**src/rtl/csm_pkg.sv**
```systemverilog
// Shared types and constants for the CSM shared-memory responder.
package csm_pkg;

  localparam logic [1:0] ERR_OK        = 2'b00;
  localparam logic [1:0] ERR_LOCKED    = 2'b01;
  localparam logic [1:0] ERR_NOT_OWNER = 2'b10;
  localparam logic [1:0] ERR_ILLEGAL   = 2'b11;

  typedef enum logic [1:0] {IDLE, WDATA, REQ, DONE} port_state_t;
  typedef enum logic [1:0] {NONE, OWN_A, OWN_B} owner_t;
  typedef enum logic [2:0] {OP_ILLEGAL, OP_HOLD, OP_RELEASE, OP_WRITE, OP_READ} op_t;
  typedef enum logic {GNT_A, GNT_B} side_t;

  // Priority: illegal > hold > release > write > read
  function automatic op_t decode_op(input logic rw, input logic hold, input logic rel);
    if (hold && rel)  return OP_ILLEGAL;
    else if (hold)    return OP_HOLD;
    else if (rel)     return OP_RELEASE;
    else if (rw)      return OP_WRITE;
    else              return OP_READ;
  endfunction

endpackage

```
**src/rtl/csm_port_fsm.sv**
```systemverilog
// Per-processor handshake FSM: latches the request, waits for a grant and
// registers ack/err/read data for the processor.
module csm_port_fsm
  import csm_pkg::*;
#(
  parameter int DATABITS = 8,
  parameter int ERRBITS  = 2
) (
  input  logic                clk,
  input  logic                reset,
  input  logic [DATABITS-1:0] in_ad,
  input  logic                rw,
  input  logic                enable,
  input  logic                hold,
  input  logic                rel,
  input  logic                grant,
  input  logic [ERRBITS-1:0]  res_err,
  input  logic [DATABITS-1:0] res_data,
  output logic                req,
  output op_t                 op,
  output logic [DATABITS-1:0] addr,
  output logic [DATABITS-1:0] wdata,
  output logic                ack,
  output logic [ERRBITS-1:0]  err,
  output logic [DATABITS-1:0] out_data
);

  port_state_t state;

  assign req = (state == REQ);

  always_ff @(posedge clk) begin
    if (reset) begin
      state    <= IDLE;
      op       <= OP_READ;
      addr     <= '0;
      wdata    <= '0;
      ack      <= 1'b0;
      err      <= '0;
      out_data <= '0;
    end else begin
      case (state)
        IDLE: begin
          ack <= 1'b1;
          err <= '0;
          if (enable) begin
            addr  <= in_ad;
            op    <= decode_op(rw, hold, rel);
            ack   <= 1'b0;
            state <= (decode_op(rw, hold, rel) == OP_WRITE) ? WDATA : REQ;
          end
        end
        WDATA: begin
          wdata <= in_ad;
          state <= REQ;
        end
        REQ: begin
          if (grant) begin
            ack      <= 1'b1;
            err      <= res_err;
            out_data <= res_data;
            state    <= DONE;
          end
        end
        default: begin
          ack   <= 1'b1;
          err   <= '0;
          state <= IDLE;
        end
      endcase
    end
  end

endmodule

```
**src/rtl/csm_controller.sv**
```systemverilog
// CSM shared-memory responder: memory, round-robin arbiter and lock owner.
// Optional lock auto-release is enabled with `define CSM_LOCK_TIMEOUT_EN.
module csm_controller
  import csm_pkg::*;
#(
  parameter int DATABITS     = 8,
  parameter int ERRBITS      = 2,
  parameter int LOCK_TIMEOUT = 64
) (
  input  logic                clk,
  input  logic                reset,
  input  logic [DATABITS-1:0] A_in_AD,
  input  logic                A_rw,
  input  logic                A_enable,
  input  logic                A_hold,
  input  logic                A_release,
  output logic                A_ack,
  output logic [ERRBITS-1:0]  A_err,
  output logic [DATABITS-1:0] A_out_data,
  input  logic [DATABITS-1:0] B_in_AD,
  input  logic                B_rw,
  input  logic                B_enable,
  input  logic                B_hold,
  input  logic                B_release,
  output logic                B_ack,
  output logic [ERRBITS-1:0]  B_err,
  output logic [DATABITS-1:0] B_out_data
);

  logic [DATABITS-1:0] mem [0:(1<<DATABITS)-1];

  logic                a_req, b_req, grant_a, grant_b;
  op_t                 a_op, b_op, op_s;
  logic [DATABITS-1:0] a_addr, b_addr, a_wdata, b_wdata, addr_s, wdata_s;
  logic [ERRBITS-1:0]  res_err;
  logic [DATABITS-1:0] res_data;
  owner_t              owner, owner_nx, self_s, other_s;
  side_t               last_grant;
  logic                mem_we;

  csm_port_fsm #(.DATABITS(DATABITS), .ERRBITS(ERRBITS)) u_port_a (
    .clk(clk), .reset(reset), .in_ad(A_in_AD), .rw(A_rw), .enable(A_enable),
    .hold(A_hold), .rel(A_release), .grant(grant_a), .res_err(res_err),
    .res_data(res_data), .req(a_req), .op(a_op), .addr(a_addr), .wdata(a_wdata),
    .ack(A_ack), .err(A_err), .out_data(A_out_data)
  );

  csm_port_fsm #(.DATABITS(DATABITS), .ERRBITS(ERRBITS)) u_port_b (
    .clk(clk), .reset(reset), .in_ad(B_in_AD), .rw(B_rw), .enable(B_enable),
    .hold(B_hold), .rel(B_release), .grant(grant_b), .res_err(res_err),
    .res_data(res_data), .req(b_req), .op(b_op), .addr(b_addr), .wdata(b_wdata),
    .ack(B_ack), .err(B_err), .out_data(B_out_data)
  );

  // Grants are suppressed during reset so an aborted write never lands.
  assign grant_a = ~reset & a_req & (~b_req | (last_grant == GNT_B));
  assign grant_b = ~reset & b_req & (~a_req | (last_grant == GNT_A));

  assign op_s    = grant_a ? a_op    : b_op;
  assign addr_s  = grant_a ? a_addr  : b_addr;
  assign wdata_s = grant_a ? a_wdata : b_wdata;
  assign self_s  = grant_a ? OWN_A   : OWN_B;
  assign other_s = grant_a ? OWN_B   : OWN_A;

  always_comb begin
    res_err  = '0;
    res_data = '0;
    owner_nx = owner;
    mem_we   = 1'b0;
    if (grant_a || grant_b) begin
      case (op_s)
        OP_ILLEGAL: res_err = ERRBITS'(ERR_ILLEGAL);
        OP_HOLD: begin
          if (owner == NONE || owner == self_s) owner_nx = self_s;
          else                                  res_err  = ERRBITS'(ERR_LOCKED);
        end
        OP_RELEASE: begin
          if (owner == self_s) owner_nx = NONE;
          else                 res_err  = ERRBITS'(ERR_NOT_OWNER);
        end
        default: begin
          if (owner == other_s)      res_err  = ERRBITS'(ERR_LOCKED);
          else if (op_s == OP_WRITE) mem_we   = 1'b1;
          else                       res_data = mem[addr_s];
        end
      endcase
    end
  end

  always_ff @(posedge clk) begin
    if (mem_we) mem[addr_s] <= wdata_s;
  end

`ifdef CSM_LOCK_TIMEOUT_EN
  localparam int CNT_W = $clog2(LOCK_TIMEOUT + 1);
  logic [CNT_W-1:0] tmo_cnt;
  logic             owner_grant;

  assign owner_grant = (grant_a && owner == OWN_A) || (grant_b && owner == OWN_B);
`endif

  // last_grant moves only on contested cycles, so collisions alternate winners.
  always_ff @(posedge clk) begin
    if (reset) begin
      owner      <= NONE;
      last_grant <= GNT_B;
`ifdef CSM_LOCK_TIMEOUT_EN
      tmo_cnt    <= '0;
`endif
    end else begin
      if (a_req && b_req) last_grant <= grant_a ? GNT_A : GNT_B;
`ifdef CSM_LOCK_TIMEOUT_EN
      if (owner == NONE || owner_grant) begin
        tmo_cnt <= '0;
        owner   <= owner_nx;
      end else if (tmo_cnt == CNT_W'(LOCK_TIMEOUT)) begin
        tmo_cnt <= '0;
        owner   <= NONE;
      end else begin
        tmo_cnt <= tmo_cnt + 1'b1;
        owner   <= owner_nx;
      end
`else
      owner <= owner_nx;
`endif
    end
  end

endmodule

```
**config.mk**
```make
export PLATFORM = ihp-sg13g2
export DESIGN_NAME = csm_controller
export DESIGN_NICKNAME = d
export VERILOG_FILES = /design/src/rtl/csm_pkg.sv /design/src/rtl/csm_port_fsm.sv /design/src/rtl/csm_controller.sv
export SDC_FILE = /design/constraint.sdc
export NUM_CORES = 2
export LEC_CHECK = 0
export ABC_CLOCK_PERIOD_IN_PS = 7650
export BUFFER_PORTS_ARGS = -buffer_cell sg13g2_buf_2
export CORE_MARGIN = 20
export CORE_UTILIZATION = 45
export CTS_CLUSTER_DIAMETER = 50
export DETAILED_ROUTE_END_ITERATION = 16
export PLACE_DENSITY = 0.64
export SLEW_MARGIN = 40
export SYNTH_ARGS = -nofsm -noshare
export SYNTH_HDL_FRONTEND = slang
export SYNTH_HIERARCHICAL = 1
export SYNTH_SLANG_ARGS = --single-unit
```
**constraint.sdc**
```tcl
create_clock -name clk -period 7.65 [get_ports clk]
set_clock_uncertainty 0.05 [all_clocks]
set_input_delay 2.295 -clock clk [delete_from_list [all_inputs] [get_ports clk]]
set_output_delay 2.295 -clock clk [all_outputs]
set_load 0.01 [all_outputs]
```
# After elaboration in Yosys (flattened, before gate mapping)
# Memories as Yosys holds them, arrays and structs flattened.
# Index checks and enable logic that the tools add are counted.
[classes]
shift = 0
n_mux = 56
addsub = 0
n_bitwise = 12
div = 0
multipliers = 0
n_eq_ne = 17
reduce_logical = 20
magnitude_cmp = 0
[op_table]
columns = ["cell", "count"]
rows = [
  ["2-to-1 mux 8 bit", 6],
  ["2-to-1 mux 3 bit", 15],
  ["2-to-1 mux 2 bit", 14],
  ["case mux 2 bit (3 select lines)", 3],
  ["AND reduction 2 bit", 8],
  ["2-to-1 mux 1 bit", 13],
  ["== test 3 x 2 -> 1 bit, second input constant", 4],
  ["case mux 2 bit (2 select lines)", 3],
  ["!= test 2 bit, second input constant", 4],
  ["logical NOT 2 bit", 3],
  ["inverter 1 bit", 6],
  ["case mux 1 bit (3 select lines)", 2],
  ["AND 1 bit", 4],
  ["== test 2 x 1 -> 1 bit, second input constant", 2],
  ["== test 2 bit", 2],
  ["== test 2 bit, second input constant", 2],
  ["!= test 2 x 1 -> 1 bit, second input constant", 2],
  ["AND reduction 4 bit", 1],
  ["== test 3 x 1 -> 1 bit, second input constant", 1],
  ["logical AND 1 bit", 3],
  ["logical NOT 3 bit", 1],
  ["OR reduction 3 bit", 1],
  ["logical OR 1 bit", 2],
  ["bitwise OR 1 bit", 2],
  ["nonzero test 2 bit", 1],
]
[totals]
mem_bits_ro = 0
latchBits = 0
elab_cells = 122
n_memories = 1
ff_bits = 67
output_inout_bits = 22
input_bits = 26
mem_bits_rw = 2048
[mem_list]
columns = ["name", "depth", "word_bits", "rd", "rd_clocked_by_memory_dff", "wr", "line_no", "source"]
rows = [
  ["mem", 256, 8, 1, 0, 1, "csm_controller.sv:30", "logic [DATABITS-1:0] mem [0:(1<<DATABITS)-1];"],
]

# Logic depth before layout (Yosys ltp)
[depth]
depth_word = 12
mapped_depth = 22
depth_no_buf = 15

# Cells and area by module
# The synthesis kept the hierarchy.
[modules_own_cells]
columns = ["module", "area_each_um2", "instances", "cells_each", "seq_area_each_um2"]
rows = [
  ["csm_controller", 182303.8, 1, 8452, 100476.0],
  ["csm_port_fsm at u_port_a", 2699.8, 1, 154, 1567.6],
  ["csm_port_fsm at u_port_b", 2698.0, 1, 154, 1567.6],
]

# Least setup slack after synthesis
# No wires, ideal clock.
[synth_path]
path_kind = "input-to-reg"
start = "input port reset"
end = "register u_port_b.out_data[1]"
slack_ps = 3481
stages = 16
arrival_ps = 3993
t_required_ps = 7474
path_buffers = 6
setup_ps = 126
cell_sequence = "buf_8 nand2b_1 buf_4 o21ai_1 and2_1 buf_4 buf_8 buf_8 buf_4 mux4_1 a221oi_1 nand4_1 nor4_2 a21oi_1 nand3_1 a21oi_1"
[synth_between]
elab_chain_len = 9
elab_cells_between_ends = 21
cone_classes = "eq/ne (4); mux (7); bitwise (5); reduce/logical (4); memory (1)"
[synth_rtl]
columns = ["item", "line_no", "source"]
rows = [
  ["start: declaration", "csm_controller.sv:11", "input logic reset,"],
  ["inverter 1 bit (*)", "csm_controller.sv:56, csm_controller.sv:57", ""],
  ["AND 1 bit (2 in series)", "csm_controller.sv:56", "assign grant_a = ~reset & a_req & (~b_req | (last_grant == GNT_B));"],
  ["2-to-1 mux 8 bit or 2-to-1 mux 3 bit (tied branches)", "csm_controller.sv:60, csm_controller.sv:59", ""],
  ["memory (256 x 8 bit) or == test 3 x 2 -> 1 bit (tied branches)", "-", ""],
  ["2-to-1 mux 8 bit", "csm_controller.sv:83", "else if (op_s == OP_WRITE) mem_we = 1'b1;"],
  ["2-to-1 mux 8 bit", "csm_controller.sv:82", "if (owner == other_s) res_err = ERRBITS'(ERR_LOCKED);"],
  ["2-to-1 mux 8 bit", "csm_controller.sv:71", "case (op_s)"],
  ["2-to-1 mux 8 bit (*)", "csm_controller.sv:70", "if (grant_a || grant_b) begin"],
  ["net res_data[1]", "csm_controller.sv:36", "logic [DATABITS-1:0] res_data;"],
  ["end signal: assignment", "csm_port_fsm.sv:61", "out_data <= res_data;"],
  ["end: declaration", "csm_port_fsm.sv:25", "output logic [DATABITS-1:0] out_data"],
]
# The timed path passes the listed nets; every way through them passes the cells marked *.
# A chain may end at the register's enable or synchronous reset.

# Final worst setup path
[layout_path]
start = "input port reset"
end = "register u_port_a.out_data[3]"
[layout_between]
elab_chain_len = 9
elab_cells_between_ends = 21
cone_classes = "eq/ne (4); mux (7); bitwise (5); reduce/logical (4); memory (1)"
[layout_rtl]
columns = ["item", "line_no"]
rows = [
  ["inverter 1 bit (*)", "csm_controller.sv:56, csm_controller.sv:57"],
  ["AND 1 bit (2 in series)", "csm_controller.sv:56"],
  ["2-to-1 mux 8 bit or 2-to-1 mux 3 bit (tied branches)", "csm_controller.sv:60, csm_controller.sv:59"],
  ["memory (256 x 8 bit) or == test 3 x 2 -> 1 bit (tied branches)", "-"],
  ["2-to-1 mux 8 bit", "csm_controller.sv:83"],
  ["2-to-1 mux 8 bit", "csm_controller.sv:82"],
  ["2-to-1 mux 8 bit", "csm_controller.sv:71"],
  ["2-to-1 mux 8 bit (*)", "csm_controller.sv:70"],
  ["net res_data[3]", "csm_controller.sv:36"],
  ["end signal: assignment", "csm_port_fsm.sv:61"],
  ["end: declaration", "csm_port_fsm.sv:25"],
]
# Marked as above.

==> flow_summary.toml <==
[detailed_routing]
dr_wl_metal3_mm = 214
metal2_length_mm = 224
num_vias = 75600
dr.pass1.iters = 5
route.detailed.drc = 0
viasPerCell = 6.49
ant_nets = 0
wl_metal4_mm = 31.5
dr.first_iter.drc_count = 5857
wirelength_mm = 477
wire_per_inst_um = 40.9

[placed_design]
dp_worst_setup_slack_ps = 1480
io_buffers = 47
dp.final_hpwl_mm = 373
finalWeightedCongestion = 0.585
place_area_um2 = 195000
place_inst = 11000

[power_and_ir_drop]
p_leak_nw = 13700
ir_drop_mv = 3.57
p_per_area_nw_per_um2 = 136

[layout]
ff_latch_area_um2 = 104000
nets = 11400
design_area_um2 = 219000
multi_input_comb_area_um2 = 67400
final_cells = 11700
fillers = 21700
drive_gt1_frac = 0.0857
syn_to_final_growth_pct = 16.9
antenna_cells = 0

[critical_path]
crit_path_start_kind = "input pin"
critPathKind = "in -> reg"
cp_max_fo = 8
arrival_ps = 6150
crit_path_end_kind = "flip-flop"
cp.required_ps = 7930

[clock_network]
cts.reportedPaths.clkPinSlew_ps = 20
cts_sinks = 2115
post_cts_resized = 0
hold_buffers = 0
cts_max_path_buffers = 4
cts_max_level = 6
cts_buffers = 426
cts_setup_buffers = 0
cts_tree = "built"
clock_latency_ps = 470
cts-root-buf = "buf_16"

[grt]
grt_pass1_vias = 75400
antenna_found_initial = 1
grt_max_degree = 17
track_usage = 0.126
grt.overflow.total = 0
grt_pass1_wl_mm = 664

[sta]
max_freq_mhz = 171
final_hold_viol_count = 0
rsz0062_at_grt = "no"
drv_fanout = 1
finalSetupViolCount = 0
tns_ps = 0
worst_pin_slew_ps = 1310
final_max_slew_viol_count = 0
relSlewSlack = 0.477
worst_hold_slack_ps = 230
post-route-period-util = 0.767
min_period_ps = 5860
fin_ws_ps = 1790

[floorplan]
tapCellCount = 0
die_x_um = 686
die_h_um = 686
io_pins = 48
start_util = 0.452
rows = 170
placeableCoreArea_um2 = 415000
fp.dieArea_um2 = 470000

[synthesis]
avgSynthCellArea_um2 = 21.4
ys_seq_area_frac = 0.552
synthCells = 8760
yosysUniqueCellTypes = 42
ys.flop_type = "dfrbpq_1"
yosysWarnings = 5
syn_area_um2 = 188000
ys_ff_latch = 2115

[outcome]
outcome = "finished, violations left"
violations = "max-fanout violations"

[hold_path]
hp-class = "reg -> reg"

[job]
cap_violations = 0
==> worst paths after layout <==
kind                                        start  slack [ps]  cells past startpoint                   end
worst max-delay path                        reset        1790                     15  u_port_a/out_data[3]
worst min-delay path                   mem[92][2]         230                      2            mem[92][2]
worst max register to register  u_port_b/state[0]        3170                     17  u_port_a/out_data[3]
worst min register to register         mem[92][2]         230                      2            mem[92][2]
==> worst max-delay path, cell delays in order <==
cell	delay, ps
buf_2	120
nand2b_1	220
o21ai_1	320
and2_1	260
buf_1	300
buf_1	310
buf_1	390
and2_1	420
a22oi_1	270
a21oi_1	410
a221oi_1	210
nand4_1	220
nor2b_1	180
nand3_1	120
a21oi_1	100
==> synthesized netlist by cell type, types with 181 or more instances <==
cell type,number,share of area
dfrbpq_1,2115,0.55
a21oi_1,1133,0.055
nor2_1,1130,0.044
nand2_1,743,0.029
mux2_1,661,0.064
o21ai_1,533,0.026
mux4_1,444,0.090
buf_8,339,0.043
buf_4,294,0.023
buf_1,238,0.0092
a22oi_1,189,0.011
buf_2,181,0.0087
==> registers in the layout (all words and copies together) (netlist names), 2 cells and up <==
register,flops
mem,2048
owner,2
u_port_a/addr,8
u_port_a/err,2
u_port_a/op,3
u_port_a/out_data,8
u_port_a/state,2
u_port_a/wdata,8
u_port_b/addr,8
u_port_b/err,2
u_port_b/op,3
u_port_b/out_data,8
u_port_b/state,2
u_port_b/wdata,8
==> where the power goes <==
part | internal [mW] | total, mW | switching [mW]
clock | 9.69 | 13.9 | 4.21
sequential | 15.0 | 15.0 | 0.0147
combinational | 0.416 | 0.980 | 0.563
total | 25.1 | 29.9 | 4.78
==> through the flow <==
stage / utilization / total power [mW]
after global placement: 0.471 / 16.1
after global routing: 0.529 / 30.4
final: 0.529 / 29.9
after detailed placement: 0.471 / 16.1
after floorplan: - / 15.9
after CTS: 0.529 / 29.8
==> per-layer routing <==
layer	GRT usage	part of all wire	vias up
Metal1	-	-	36100
Metal2	0.285	0.47	36400
Metal3	0.208	0.45	2857
Metal4	0.0126	0.066	259
Metal5	0.00517	0.014	-
==> placed cells by master, fill, tap and decap left out, types with 3 or more instances in the layout <==
cell type and instances:
mux2_1 661, buf_2 109, nand3_1 155, mux4_1 444, nand4_1 76, nand2b_2 5
inv_4 37, inv_2 62, nor4_1 10, buf_4 6, buf_16 480, a21oi_1 1132
or2_1 11, tiehi 2115, and2_1 59, and4_1 12, nor2b_2 3, a21oi_2 45
nand2_2 12, and3_1 9, o21ai_1 533, a21o_1 19, nand2_1 743, nor3_1 19
nand3b_1 6, a22oi_1 189, buf_8 52, nand2b_1 23, dfrbpq_1 2115, inv_1 94
nor4_2 7, nor2_2 173, nor3_2 4, nor2_1 1130, or4_1 7, nor2b_1 22
buf_1 1039, a221oi_1 29
==> logic make-up after synthesis <==
family                 synth area share
multiplexers                      0.154
flip-flops                        0.552
buffers and inverters            0.0887
AO/OA/AOI/OAI                    0.0984
other                          0.000116
XOR/XNOR                      0.0000773
AND/OR/NAND/NOR                   0.107
==> area by class of cell <==
class / count / share of cell area
clock buffers: 530 / 0.105
clock inverters: 166 / 0.00551
inverters: 27 / 0.000711
multi-input cells: 5544 / 0.307
flip-flops and latches: 2115 / 0.472
tie cells: 2115 / 0.0700
repair buffers: 1156 / 0.0395
No activity file was read; power rests on OpenSTA's default activity.
